$ cat src/rtl/seg7_scan_arb.sv
// seg7_scan_arb
// Drives a three-digit, seven-segment display that two requesters share.
// A free-running prescaler divides the clock into digit slots. A frame is
// three slots long, one per digit. At the start of each frame the block picks
// an owner with round-robin arbitration and copies that owner's value and
// decimal points into shadow registers. The shadow copy stays fixed for the
// rest of the frame.
//
// Optional feature: define SEG_BLANK_EN to turn the display off for the first
// BLANK_CYC clocks of every digit slot. This reduces ghosting between digits.
//
// Ports
//   clk_i          clock
//   rstn_i         asynchronous active-low reset
//   req_i[1:0]     display requests, bit n = requester n
//   val0_i/val1_i  three hex digits per requester, digit i = bits [4i+3:4i]
//   dp0_i/dp1_i    decimal point per digit, 1 = lit
//   gnt_o[1:0]     one-hot owner of the frame being shown, 00 = none
//   frame_o        one-clock pulse when a frame completes
//   seg_display_o  {dp, g..a} after polarity
//   seg_sel_o      one-hot digit enable, active-high
module seg7_scan_arb #(
  parameter byte CLK_IN_MHZ   = 125,
  parameter bit  LED_POLARITY = 1'b0,
  parameter int  SCAN_HZ      = 1000,
  parameter int  BLANK_CYC    = 4
) (
  input  logic        clk_i,
  input  logic        rstn_i,
  input  logic [1:0]  req_i,
  input  logic [11:0] val0_i,
  input  logic [11:0] val1_i,
  input  logic [2:0]  dp0_i,
  input  logic [2:0]  dp1_i,
  output logic [1:0]  gnt_o,
  output logic        frame_o,
  output logic [7:0]  seg_display_o,
  output logic [2:0]  seg_sel_o
);

  localparam int             TICK_DIV  = int'(CLK_IN_MHZ) * 1000000 / SCAN_HZ;
  localparam int             PW        = $clog2(TICK_DIV);
  localparam logic [PW-1:0]  TICK_LAST = PW'(TICK_DIV - 1);
  localparam logic [7:0]     SEG_OFF   = LED_POLARITY ? 8'h00 : 8'hFF;

  typedef enum logic {IDLE, SCAN} state_t;

  state_t        state_q, state_d;
  logic [PW-1:0] presc_q, presc_d;
  logic          tick;
  logic [1:0]    digit_q, digit_d;
  logic [11:0]   sh_val_q, sh_val_d;
  logic [2:0]    sh_dp_q, sh_dp_d;
  logic [1:0]    own_q, own_d;
  logic          pref_q, pref_d;
  logic [1:0]    pick;
  logic          start;
  logic          frame_d;
  logic          blank;
  logic [3:0]    nib;
  logic          dp_bit;
  logic [2:0]    sel_d;
  logic [7:0]    seg_d;

  function automatic logic [6:0] hex7(input logic [3:0] n);
    case (n)
      4'h0: hex7 = 7'h3F;  4'h1: hex7 = 7'h06;  4'h2: hex7 = 7'h5B;  4'h3: hex7 = 7'h4F;
      4'h4: hex7 = 7'h66;  4'h5: hex7 = 7'h6D;  4'h6: hex7 = 7'h7D;  4'h7: hex7 = 7'h07;
      4'h8: hex7 = 7'h7F;  4'h9: hex7 = 7'h6F;  4'hA: hex7 = 7'h77;  4'hB: hex7 = 7'h7C;
      4'hC: hex7 = 7'h39;  4'hD: hex7 = 7'h5E;  4'hE: hex7 = 7'h79;  default: hex7 = 7'h71;
    endcase
  endfunction

  function automatic logic [7:0] polarize(input logic [7:0] raw);
    polarize = LED_POLARITY ? raw : ~raw;
  endfunction

  assign tick    = (presc_q == TICK_LAST);
  assign presc_d = tick ? '0 : presc_q + PW'(1);

  // On a tie, grant the requester that pref_q favours. pref_q points away
  // from the previous owner and returns to requester 0 whenever the block
  // goes idle.
  always_comb begin
    pick = 2'b00;
    case (req_i)
      2'b01:   pick = 2'b01;
      2'b10:   pick = 2'b10;
      2'b11:   pick = pref_q ? 2'b10 : 2'b01;
      default: pick = 2'b00;
    endcase
  end

  always_comb begin
    state_d  = state_q;
    digit_d  = digit_q;
    sh_val_d = sh_val_q;
    sh_dp_d  = sh_dp_q;
    own_d    = own_q;
    pref_d   = pref_q;
    frame_d  = 1'b0;
    start    = 1'b0;
    case (state_q)
      IDLE: begin
        if (tick && (req_i != 2'b00)) start = 1'b1;
      end
      SCAN: begin
        if (tick) begin
          if (digit_q == 2'd2) begin
            frame_d = 1'b1;
            if (req_i == 2'b00) begin
              state_d = IDLE;
              digit_d = 2'd0;
              own_d   = 2'b00;
              pref_d  = 1'b0;
            end else begin
              start = 1'b1;
            end
          end else begin
            digit_d = digit_q + 2'd1;
          end
        end
      end
      default: state_d = IDLE;
    endcase
    if (start) begin
      state_d  = SCAN;
      digit_d  = 2'd0;
      own_d    = pick;
      pref_d   = pick[0];
      sh_val_d = pick[1] ? val1_i : val0_i;
      sh_dp_d  = pick[1] ? dp1_i : dp0_i;
    end
  end

`ifdef SEG_BLANK_EN
  // presc_d is the slot position that the registered outputs will show.
  assign blank = (int'(presc_d) < BLANK_CYC);
`else
  logic unused_blank;
  assign unused_blank = ^BLANK_CYC;
  assign blank        = 1'b0;
`endif

  // The output registers take their values from the next-state signals,
  // so they change on the same edge as the state.
  always_comb begin
    nib    = 4'h0;
    dp_bit = 1'b0;
    sel_d  = 3'b000;
    seg_d  = SEG_OFF;
    case (digit_d)
      2'd0:    begin nib = sh_val_d[3:0];  dp_bit = sh_dp_d[0]; end
      2'd1:    begin nib = sh_val_d[7:4];  dp_bit = sh_dp_d[1]; end
      default: begin nib = sh_val_d[11:8]; dp_bit = sh_dp_d[2]; end
    endcase
    if ((state_d == SCAN) && !blank) begin
      sel_d = 3'b001 << digit_d;
      seg_d = polarize({dp_bit, hex7(nib)});
    end
  end

  always_ff @(posedge clk_i or negedge rstn_i) begin
    if (!rstn_i) begin
      presc_q       <= '0;
      state_q       <= IDLE;
      digit_q       <= 2'd0;
      sh_val_q      <= '0;
      sh_dp_q       <= '0;
      own_q         <= 2'b00;
      pref_q        <= 1'b0;
      gnt_o         <= 2'b00;
      frame_o       <= 1'b0;
      seg_sel_o     <= 3'b000;
      seg_display_o <= SEG_OFF;
    end else begin
      presc_q       <= presc_d;
      state_q       <= state_d;
      digit_q       <= digit_d;
      sh_val_q      <= sh_val_d;
      sh_dp_q       <= sh_dp_d;
      own_q         <= own_d;
      pref_q        <= pref_d;
      gnt_o         <= own_d;
      frame_o       <= frame_d;
      seg_sel_o     <= sel_d;
      seg_display_o <= seg_d;
    end
  end

endmodule

$ cat config.mk
export PLATFORM = asap7
export DESIGN_NAME = seg7_scan_arb
export DESIGN_NICKNAME = d
export VERILOG_FILES = /design/src/rtl/seg7_scan_arb.sv
export SDC_FILE = /design/constraint.sdc
export NUM_CORES = 1
export LEC_CHECK = 0
export ABC_AREA = 1
export BUFFER_PORTS_ARGS = -buffer_cell BUFx4_ASAP7_75t_R
export CAP_MARGIN = 5
export CORE_ASPECT_RATIO = 0.5
export CORE_MARGIN = 0.75
export CORE_UTILIZATION = 30
export CORNER = TC
export CTS_CLUSTER_SIZE = 25
export DETAILED_ROUTE_END_ITERATION = 16
export GPL_TIMING_DRIVEN = 0
export SETUP_SLACK_MARGIN = 50.0
export SLEW_MARGIN = 20
export SYNTH_ARGS = -nofsm -noshare
export SYNTH_HDL_FRONTEND = slang
export SYNTH_SLANG_ARGS = --single-unit
$ cat constraint.sdc
# times in ps, capacitances in fF
create_clock -name clk_i -period 540 [get_ports clk_i]
set_input_delay 0 -clock clk_i [delete_from_list [all_inputs] [get_ports clk_i]]
set_output_delay 0 -clock clk_i [all_outputs]
set_load 2 [all_outputs]
$ cat asap7_excerpts/config.mk
# Excerpt of asap7/config.mk
# The design's config.mk overrides what is set with ?=.
export DONT_USE_CELLS          = *x1p*_ASAP7* *xp*_ASAP7*
export DONT_USE_CELLS          += SDF* ICG*
export MIN_ROUTING_LAYER       ?= M2
export MIN_CLK_ROUTING_LAYER   ?= M4
export MAX_ROUTING_LAYER       ?= M7
$ cat asap7_excerpts/tech.lef
# Excerpt of asap7/lef/asap7_tech_1x_201209.lef
LAYER M2
  TYPE ROUTING ;
  DIRECTION HORIZONTAL ;
  WIDTH 0.018 ;
  PITCH 0.045 0.036 ;
END M2
LAYER M3
  TYPE ROUTING ;
  DIRECTION VERTICAL ;
  PITCH 0.036 ;
  WIDTH 0.018 ;
END M3
LAYER M4
  TYPE ROUTING ;
  DIRECTION HORIZONTAL ;
  PITCH 0.048 ;
  WIDTH 0.024 ;
END M4
LAYER M5
  TYPE ROUTING ;
  DIRECTION VERTICAL ;
  PITCH 0.048 ;
  WIDTH 0.024 ;
END M5
LAYER M6
  TYPE ROUTING ;
  DIRECTION HORIZONTAL ;
  PITCH 0.064 ;
  WIDTH 0.032 ;
END M6
LAYER M7
  TYPE ROUTING ;
  DIRECTION VERTICAL ;
  PITCH 0.064 ;
  WIDTH 0.032 ;
  TYPE ROUTING ;
  DIRECTION VERTICAL ;
END M7
# Excerpt of asap7/lef/asap7sc7p5t_28_R_1x_220121a.lef
SITE asap7sc7p5t
  CLASS CORE ;
  SIZE 0.054 BY 0.270 ;
END asap7sc7p5t
$ cat asap7_excerpts/setRC.tcl
# Excerpt of asap7/setRC.tcl
# kohm/um and fF/um, for estimates until the routed wires are extracted.
set_layer_rc -layer M2 -resistance 4.62311E-02 -capacitance 1.84542E-01
set_layer_rc -layer M3 -resistance 3.63251E-02 -capacitance 1.53955E-01
set_layer_rc -layer M4 -resistance 2.03083E-02 -capacitance 1.89434E-01
set_layer_rc -layer M5 -resistance 1.93005E-02 -capacitance 1.71593E-01
set_layer_rc -layer M6 -resistance 1.18619E-02 -capacitance 1.76146E-01
set_layer_rc -layer M7 -resistance 1.25311E-02 -capacitance 1.47030E-01
set_wire_rc -signal -resistance 3.23151E-02 -capacitance 1.73323E-01
set_wire_rc -clock -resistance 5.13971E-02 -capacitance 1.44549E-01
$ cat asap7_excerpts/cells.lib
/* An excerpt, not the whole library; the values are those that the flow read. It holds, for a
   selection of cell families, the type with the most total area after synthesis. It also covers
   part of the worst setup path after layout. Some of that path's arcs have their delay table, with
   only the index points near the path's slews and loads. Units and nominal conditions, the same in
   each file, are given once. Everything else is left out. */
/* asap7/lib/NLDM/asap7sc7p5t_AO_RVT_TT_nldm_211120.lib.gz */
library (asap7sc7p5t_AO_RVT_TT_nldm_211120) {
  delay_model : table_lookup;
  capacitive_load_unit (1,ff);
  leakage_power_unit : "1pW";
  time_unit : "1ps";
  voltage_unit : "1V";
  nom_temperature : 25;
  nom_voltage : 0.7;
  operating_conditions (PVT_0P7V_25C) {
    process : 1;
    temperature : 25;
    voltage : 0.7;
  }
  cell (AOI21x1_ASAP7_75t_R) {
    area : 0.11664;
    leakage_power () {
      value : 126.959;
    }
    pin (Y) {
      direction : output;
      function : "(!A1 * !B) + (!A2 * !B)";
      max_capacitance : 23.04;
    }
    pin (A1) {
      direction : input;
      capacitance : 1.11252;
    }
    pin (A2) {
      direction : input;
      capacitance : 0.963289;
    }
    pin (B) {
      direction : input;
      capacitance : 1.13437;
    }
  }
}
/* asap7/lib/NLDM/asap7sc7p5t_OA_RVT_TT_nldm_211120.lib.gz */
library (asap7sc7p5t_OA_RVT_TT_nldm_211120) {
  lu_table_template (delay_template_7x7_x1) {
    variable_1 : input_net_transition;
    variable_2 : total_output_net_capacitance;
  }
  cell (OAI21x1_ASAP7_75t_R) {
    area : 0.11664;
    leakage_power () {
      value : 140.085;
    }
    pin (Y) {
      direction : output;
      function : "(!A1 * !A2) + (!B)";
      max_capacitance : 46.08;
      timing () {
        related_pin : "A1";
        timing_sense : negative_unate;
        timing_type : combinational;
        cell_rise (delay_template_7x7_x1) {
          index_1 ("20, 40, 80");
          index_2 ("0.72, 1.44, 2.88");
          values ( \
            "14.9952, 18.023, 23.7343", \
            "19.4931, 23.4895, 30.292", \
            "25.6414, 30.8957, 39.9554" \
          );
        }
      }
    }
    pin (A1) {
      direction : input;
      capacitance : 1.1124;
    }
    pin (A2) {
      direction : input;
      capacitance : 0.952497;
    }
    pin (B) {
      direction : input;
      capacitance : 1.25069;
    }
  }
}
/* asap7/lib/NLDM/asap7sc7p5t_SEQ_RVT_TT_nldm_220123.lib */
library (asap7sc7p5t_SEQ_RVT_TT_nldm_220123) {
  lu_table_template (delay_template_7x7) {
    variable_1 : input_net_transition;
    variable_2 : total_output_net_capacitance;
  }
  cell (DFFASRHQNx1_ASAP7_75t_R) {
    area : 0.37908;
    leakage_power () {
      value : 288.555;
    }
    pin (QN) {
      direction : output;
      function : "IQN";
      max_capacitance : 46.08;
      timing () {
        related_pin : "CLK";
        timing_sense : non_unate;
        timing_type : rising_edge;
        cell_fall (delay_template_7x7) {
          index_1 ("20, 40, 80");
          index_2 ("2.88, 5.76");
          values ( \
            "72.3062, 85.7377", \
            "77.9739, 91.4094", \
            "86.1947, 99.6339" \
          );
        }
      }
    }
    pin (CLK) {
      direction : input;
      capacitance : 0.462899;
    }
    pin (D) {
      direction : input;
      capacitance : 0.561679;
    }
    pin (RESETN) {
      direction : input;
      capacitance : 0.73979;
    }
    pin (SETN) {
      direction : input;
      capacitance : 1.07945;
    }
    ff (IQN,IQNN) {
      clear : "!SETN";
      clocked_on : "CLK";
      next_state : "!D";
      preset : "!RESETN";
    }
  }
}
/* asap7/lib/NLDM/asap7sc7p5t_SIMPLE_RVT_TT_nldm_211120.lib.gz */
library (asap7sc7p5t_SIMPLE_RVT_TT_nldm_211120) {
  lu_table_template (delay_template_7x7_x1) {
    variable_1 : input_net_transition;
    variable_2 : total_output_net_capacitance;
  }
  cell (NAND2x1_ASAP7_75t_R) {
    area : 0.08748;
    leakage_power () {
      value : 91.2355;
    }
    pin (Y) {
      direction : output;
      function : "(!A) + (!B)";
      max_capacitance : 46.08;
    }
    pin (A) {
      direction : input;
      capacitance : 0.990183;
    }
    pin (B) {
      direction : input;
      capacitance : 0.990331;
    }
  }
  cell (NAND2x2_ASAP7_75t_R) {
    area : 0.1458;
    pin (Y) {
      direction : output;
      function : "(!A) + (!B)";
      max_capacitance : 92.16;
      timing () {
        related_pin : "B";
        timing_sense : negative_unate;
        timing_type : combinational;
        cell_rise (delay_template_7x7_x1) {
          index_1 ("20, 40");
          index_2 ("2.88, 5.76");
          values ( \
            "16.9193, 22.8014", \
            "22.6464, 30.0821" \
          );
        }
      }
    }
    pin (A) {
      direction : input;
      capacitance : 1.92205;
    }
    pin (B) {
      direction : input;
      capacitance : 2.03952;
    }
  }
  cell (NOR2x1_ASAP7_75t_R) {
    area : 0.08748;
    leakage_power () {
      value : 82.0628;
    }
    pin (Y) {
      direction : output;
      function : "(!A * !B)";
      max_capacitance : 46.08;
      timing () {
        related_pin : "A";
        timing_sense : negative_unate;
        timing_type : combinational;
        cell_fall (delay_template_7x7_x1) {
          index_1 ("10, 20, 40, 80");
          index_2 ("2.88, 5.76, 11.52");
          values ( \
            "17.715, 27.2421, 45.9406", \
            "21.2972, 30.6636, 49.3392", \
            "28.065, 37.7846, 56.781", \
            "37.7984, 50.833, 71.2877" \
          );
        }
      }
    }
    pin (A) {
      direction : input;
      capacitance : 1.00136;
    }
    pin (B) {
      direction : input;
      capacitance : 1.01718;
    }
  }
}
# Cells and area after synthesis, for the excerpt's cell types
# synth_cell_usage
lib_cell,count,total_area_um2
DFFASRHQNx1,49,18.575
NAND2x1,50,4.374
AOI21x1,21,2.449
NOR2x1,28,2.449
OAI21x1,20,2.333
NAND2x2,10,1.458
other types (25),166,15.207
total,344,46.846

# Cell delays on the worst setup path of the routed design
# Extracted parasitics: loads include the wires, and delays are computed at the effective capacitance, not at the whole load.
# layout_launch
path_kind,reg-to-reg
launch_clock_arrival_ps,57.9
# layout_arcs
lib_cell,arc,edge_in_out,wire_delay_in_ps,input_slew_ps,fanout,output_load_fF,arc_delay_ps
DFFASRHQNx1,CLK to QN,rise to fall,0.0,27.6,5,5.02,84.0
NAND2x1,A to Y,fall to rise,1.0,54.8,1,1.02,26.1
NOR2x1,A to Y,rise to fall,0.1,26.0,2,3.39,24.8
NAND2x2,B to Y,fall to rise,0.4,31.1,2,3.07,20.5
INVx3,A to Y,rise to fall,0.2,27.7,3,4.86,15.2
NAND3x2,B to Y,fall to rise,0.6,18.7,9,9.70,33.8
OAI21x1,B to Y,rise to fall,0.9,57.3,1,2.07,24.8
NOR2x2,B to Y,fall to rise,0.2,28.2,8,10.04,31.8
NOR2x2,B to Y,rise to fall,2.4,53.0,6,6.41,30.4
NAND2x1,B to Y,fall to rise,0.3,42.4,1,1.02,20.1
AOI21x1,A2 to Y,rise to fall,0.1,21.3,7,9.58,36.2
BUFx3,A to Y,fall to fall,1.8,68.3,1,1.04,33.6
OAI21x1,A2 to Y,fall to rise,0.1,9.7,3,3.68,23.1
AOI21x1,A1 to Y,rise to fall,0.3,44.9,1,1.14,18.6
OAI21x1,A1 to Y,fall to rise,0.1,20.2,1,0.67,14.8
# layout_path_end
arrival_ps,504.1
required_ps,582.2
path_slack_ps,78.1

==> impl_metrics.yaml <==
status:
  status: "completed"
detailed_routing:
  vias: 3090
  wirelength_um: 826
  ant_nets: 0
  post_drt_wl_per_cell_um: 1.553
  drtIter0Drc: 39
  route.m3.wl_um: 390
  wl_m2_um: 362
  drc: 0
  firstDrtPassIters: 2
  viasPerCell: 5.808
  wl_m4_um: 36
logic_synthesis:
  netlist_area_um2: 46.85
  yosys.area.top_type: "DFFASRHQNx1"
  synth_common_cells: "NAND2x1 (50), DFFASRHQNx1 (49), INVx1 (42)"
  synthArstFlopShare_pct: 100.0
  synth.distinct_cells: 31
  synthTopCellsByArea: "DFFASRHQNx1 (40%), NAND2x1 (9.3%), AOI21x1 (5.2%)"
  synth_top_area_share_pct: 39.65
  yosys_register_bits: 49
  ys_seq_area_share_pct: 39.65
  avgSynthCellArea_um2: 0.1362
  synth_cells: 344
  synth_flop_cell: "DFFASRHQNx1"
  yosysMostFrequentCell: "NAND2x1"
  yosysWarnings: 1
clock_network:
  clk_pin_slew_worst_paths_ps: 30
  clkSinkCount: 49
  ctsRootBufferMaster: "BUFx4"
  cts_buffers: 5
  htree_levels: 2
  max-clock-path-buffers: 2
  cts_tree: "done"
  clock_latency_ps: 60
layout:
  drive_above_1_share_pct: 34.83
  syn2layout_area_growth_pct: 24.43
  diodes: 0
  fill_cells: 755
  layout.cells.non_filler: 532
  final_nets: 502
timing:
  finalSetupViolations: 0
  fin_worst_skew_ps: 4.782
  max_freq_ghz: 2.165
  rsz0062_at_grt: "no"
  final-hold-violation-count: 0
  tightestPinTransition_ps: 228.1
  hold_ws_ps: 2.393
  fin_crit_sh_pct: 85.53
  maxSlewViolCount: 0
  fin_crit_ps: 461.9
  relSlewSlack_pct: 28.71
  fin_tns_setup_ps: 0
  fin_ws_ps: 78.11
worst_setup_path:
  cp_data_arrival_time_ps: 504
  path_class: "reg -> reg"
  critPathRequiredTime_ps: 582
  path_max_fanout: 9
  critPathLaunchType: "register"
  worstSetupEndpointType: "register"
global_routing:
  gr-usage-all-layers_pct: 5.401
  grt-ovfl-total: 0
  grt_pass1_vias: 2941
  grt_pass1_wl_um: 1403
  grt_start_max_net_pins: 50
die:
  start_util_pct: 30.71
  die_area_um2: 198.2
  die_y_um: 10.34
  placementRows: 32
  core_um2: 152.6
  dieWidth_um: 19.17
  io_pins: 48
place:
  place_hpwl_um: 658.1
  place.gp.congestion: 0.5279
  dp.cells: 503
  portBuffers: 47
  place_ws_ps: 70.62
power:
  p_leak_uw: 0.05141
  power_uw: 156.1
  ir_drop_mv: 0.8675
  power.density_nw_per_um2: 2679
worst_hold_path:
  min_path_type: "in -> reg"
flow_run:
  drv_cap: 0
## power breakdown
group	switching [µW]	total, µW	internal [µW]	leakage [µW]
combinational	9.41	20.0	10.6	0.0418
sequential	0	74.7	74.7	0.00858
clock	35.4	61.4	26.0	0.00105
## final cells by class
cell class,count,area [µm²],share of cell area [%]
well taps,64,1.866,3.202
flip-flops and latches,49,18.57,31.87
inverters,55,2.712,4.652
tie cells,49,2.143,3.677
repair buffers,69,6.444,11.06
multi-input cells,232,24.80,42.55
clock inverters,1,0.3208,0.5503
plain buffers,7,0.7144,1.226
clock buffers,6,0.7144,1.226
## final timing paths
path                                       from                    endpoint  slack, ps  cells past startpoint
setup / recovery           presc_q[7]$_DFF_PN0_  seg_display_o[0]$_DFF_PN1_         78                     14
hold / removal                       val0_i[10]      sh_val_q[10]$_DFF_PN0_          2                      6
min in group asynchronous                rstn_i      seg_sel_o[2]$_DFF_PN0_         18                      3
hold reg to reg            own_q[0]$_DFFE_PN0P_        own_q[0]$_DFFE_PN0P_         56                      1
max in group asynchronous                rstn_i  seg_display_o[4]$_DFF_PN1_        427                      3
setup reg to reg           presc_q[7]$_DFF_PN0_  seg_display_o[0]$_DFF_PN1_         78                     14
## timing repair
item                                   4_1_cts  5_1_grt
setup buffers                                0        3
resized for setup                            0        0
endpoints found under the hold margin       64        1
hold buffers                                17        2
setup endpoints to repair                    0        1
## routing by layer
metal	vias up	GRT usage, %	share of wire [%]
M7	-	0	0
M6	0	0	0
M5	0	1.638	4.5
M4	41	1.614	4.4
M3	91	10.25	47
M2	1685	12.88	44
M1	1273	-	-
## cell families after synthesis
family                 Yosys count  share of synthesized area [%]
AND/OR/NAND/NOR                143                          31.90
buffers and inverters           62                          7.314
AO/OA/AOI/OAI                   82                          18.64
other                            1                        0.09337
flip-flops                      49                          39.65
XOR/XNOR                         7                          2.397
## flip-flops by register name, summed over array words and instances, names as in the netlist
name           cells
sh_dp_q            3
seg_sel_o          3
seg_display_o      8
sh_val_q          12
digit_q            2
presc_q           17
own_q              2
frame_o            1
state_q            1
## layout by cell type (no fill, tap or decap), types with 6 or more instances in the layout
master | synthesis | layout
BUFx4 | 0 | 52
NAND2x1 | 50 | 50
DFFASRHQNx1 | 49 | 49
TIEHIx1 | 1 | 49
INVx1 | 42 | 42
NOR2x1 | 28 | 28
AND2x2 | 23 | 23
BUFx2 | 3 | 22
AO21x1 | 22 | 22
AOI21x1 | 21 | 21
OAI21x1 | 20 | 20
OA21x2 | 15 | 15
NAND2x2 | 10 | 10
INVx2 | 7 | 7
NAND3x1 | 7 | 7
AND3x1 | 7 | 7
XOR2x2 | 7 | 7
NOR3x1 | 6 | 6
## through the flow
| stage | utilization (%) | cell area, µm² |
|---|---|---|
| finish | 38.21 | 58.29 |
| global route | 38.21 | 58.29 |
| CTS | 37.94 | 57.88 |
| detailed placement | 36.45 | 55.61 |
| global placement | 36.45 | 55.61 |
| floorplan | - | 48.95 |
## critical path: stages (launching register included)
cell	delay, ps
DFFASRHQNx1	84
NAND2x1	26
NOR2x1	25
NAND2x2	20
INVx3	15
NAND3x2	34
OAI21x1	25
NOR2x2	32
NOR2x2	30
NAND2x1	20
AOI21x1	36
BUFx3	34
OAI21x1	23
AOI21x1	19
OAI21x1	15
Power figures use the tool's default switching activity.
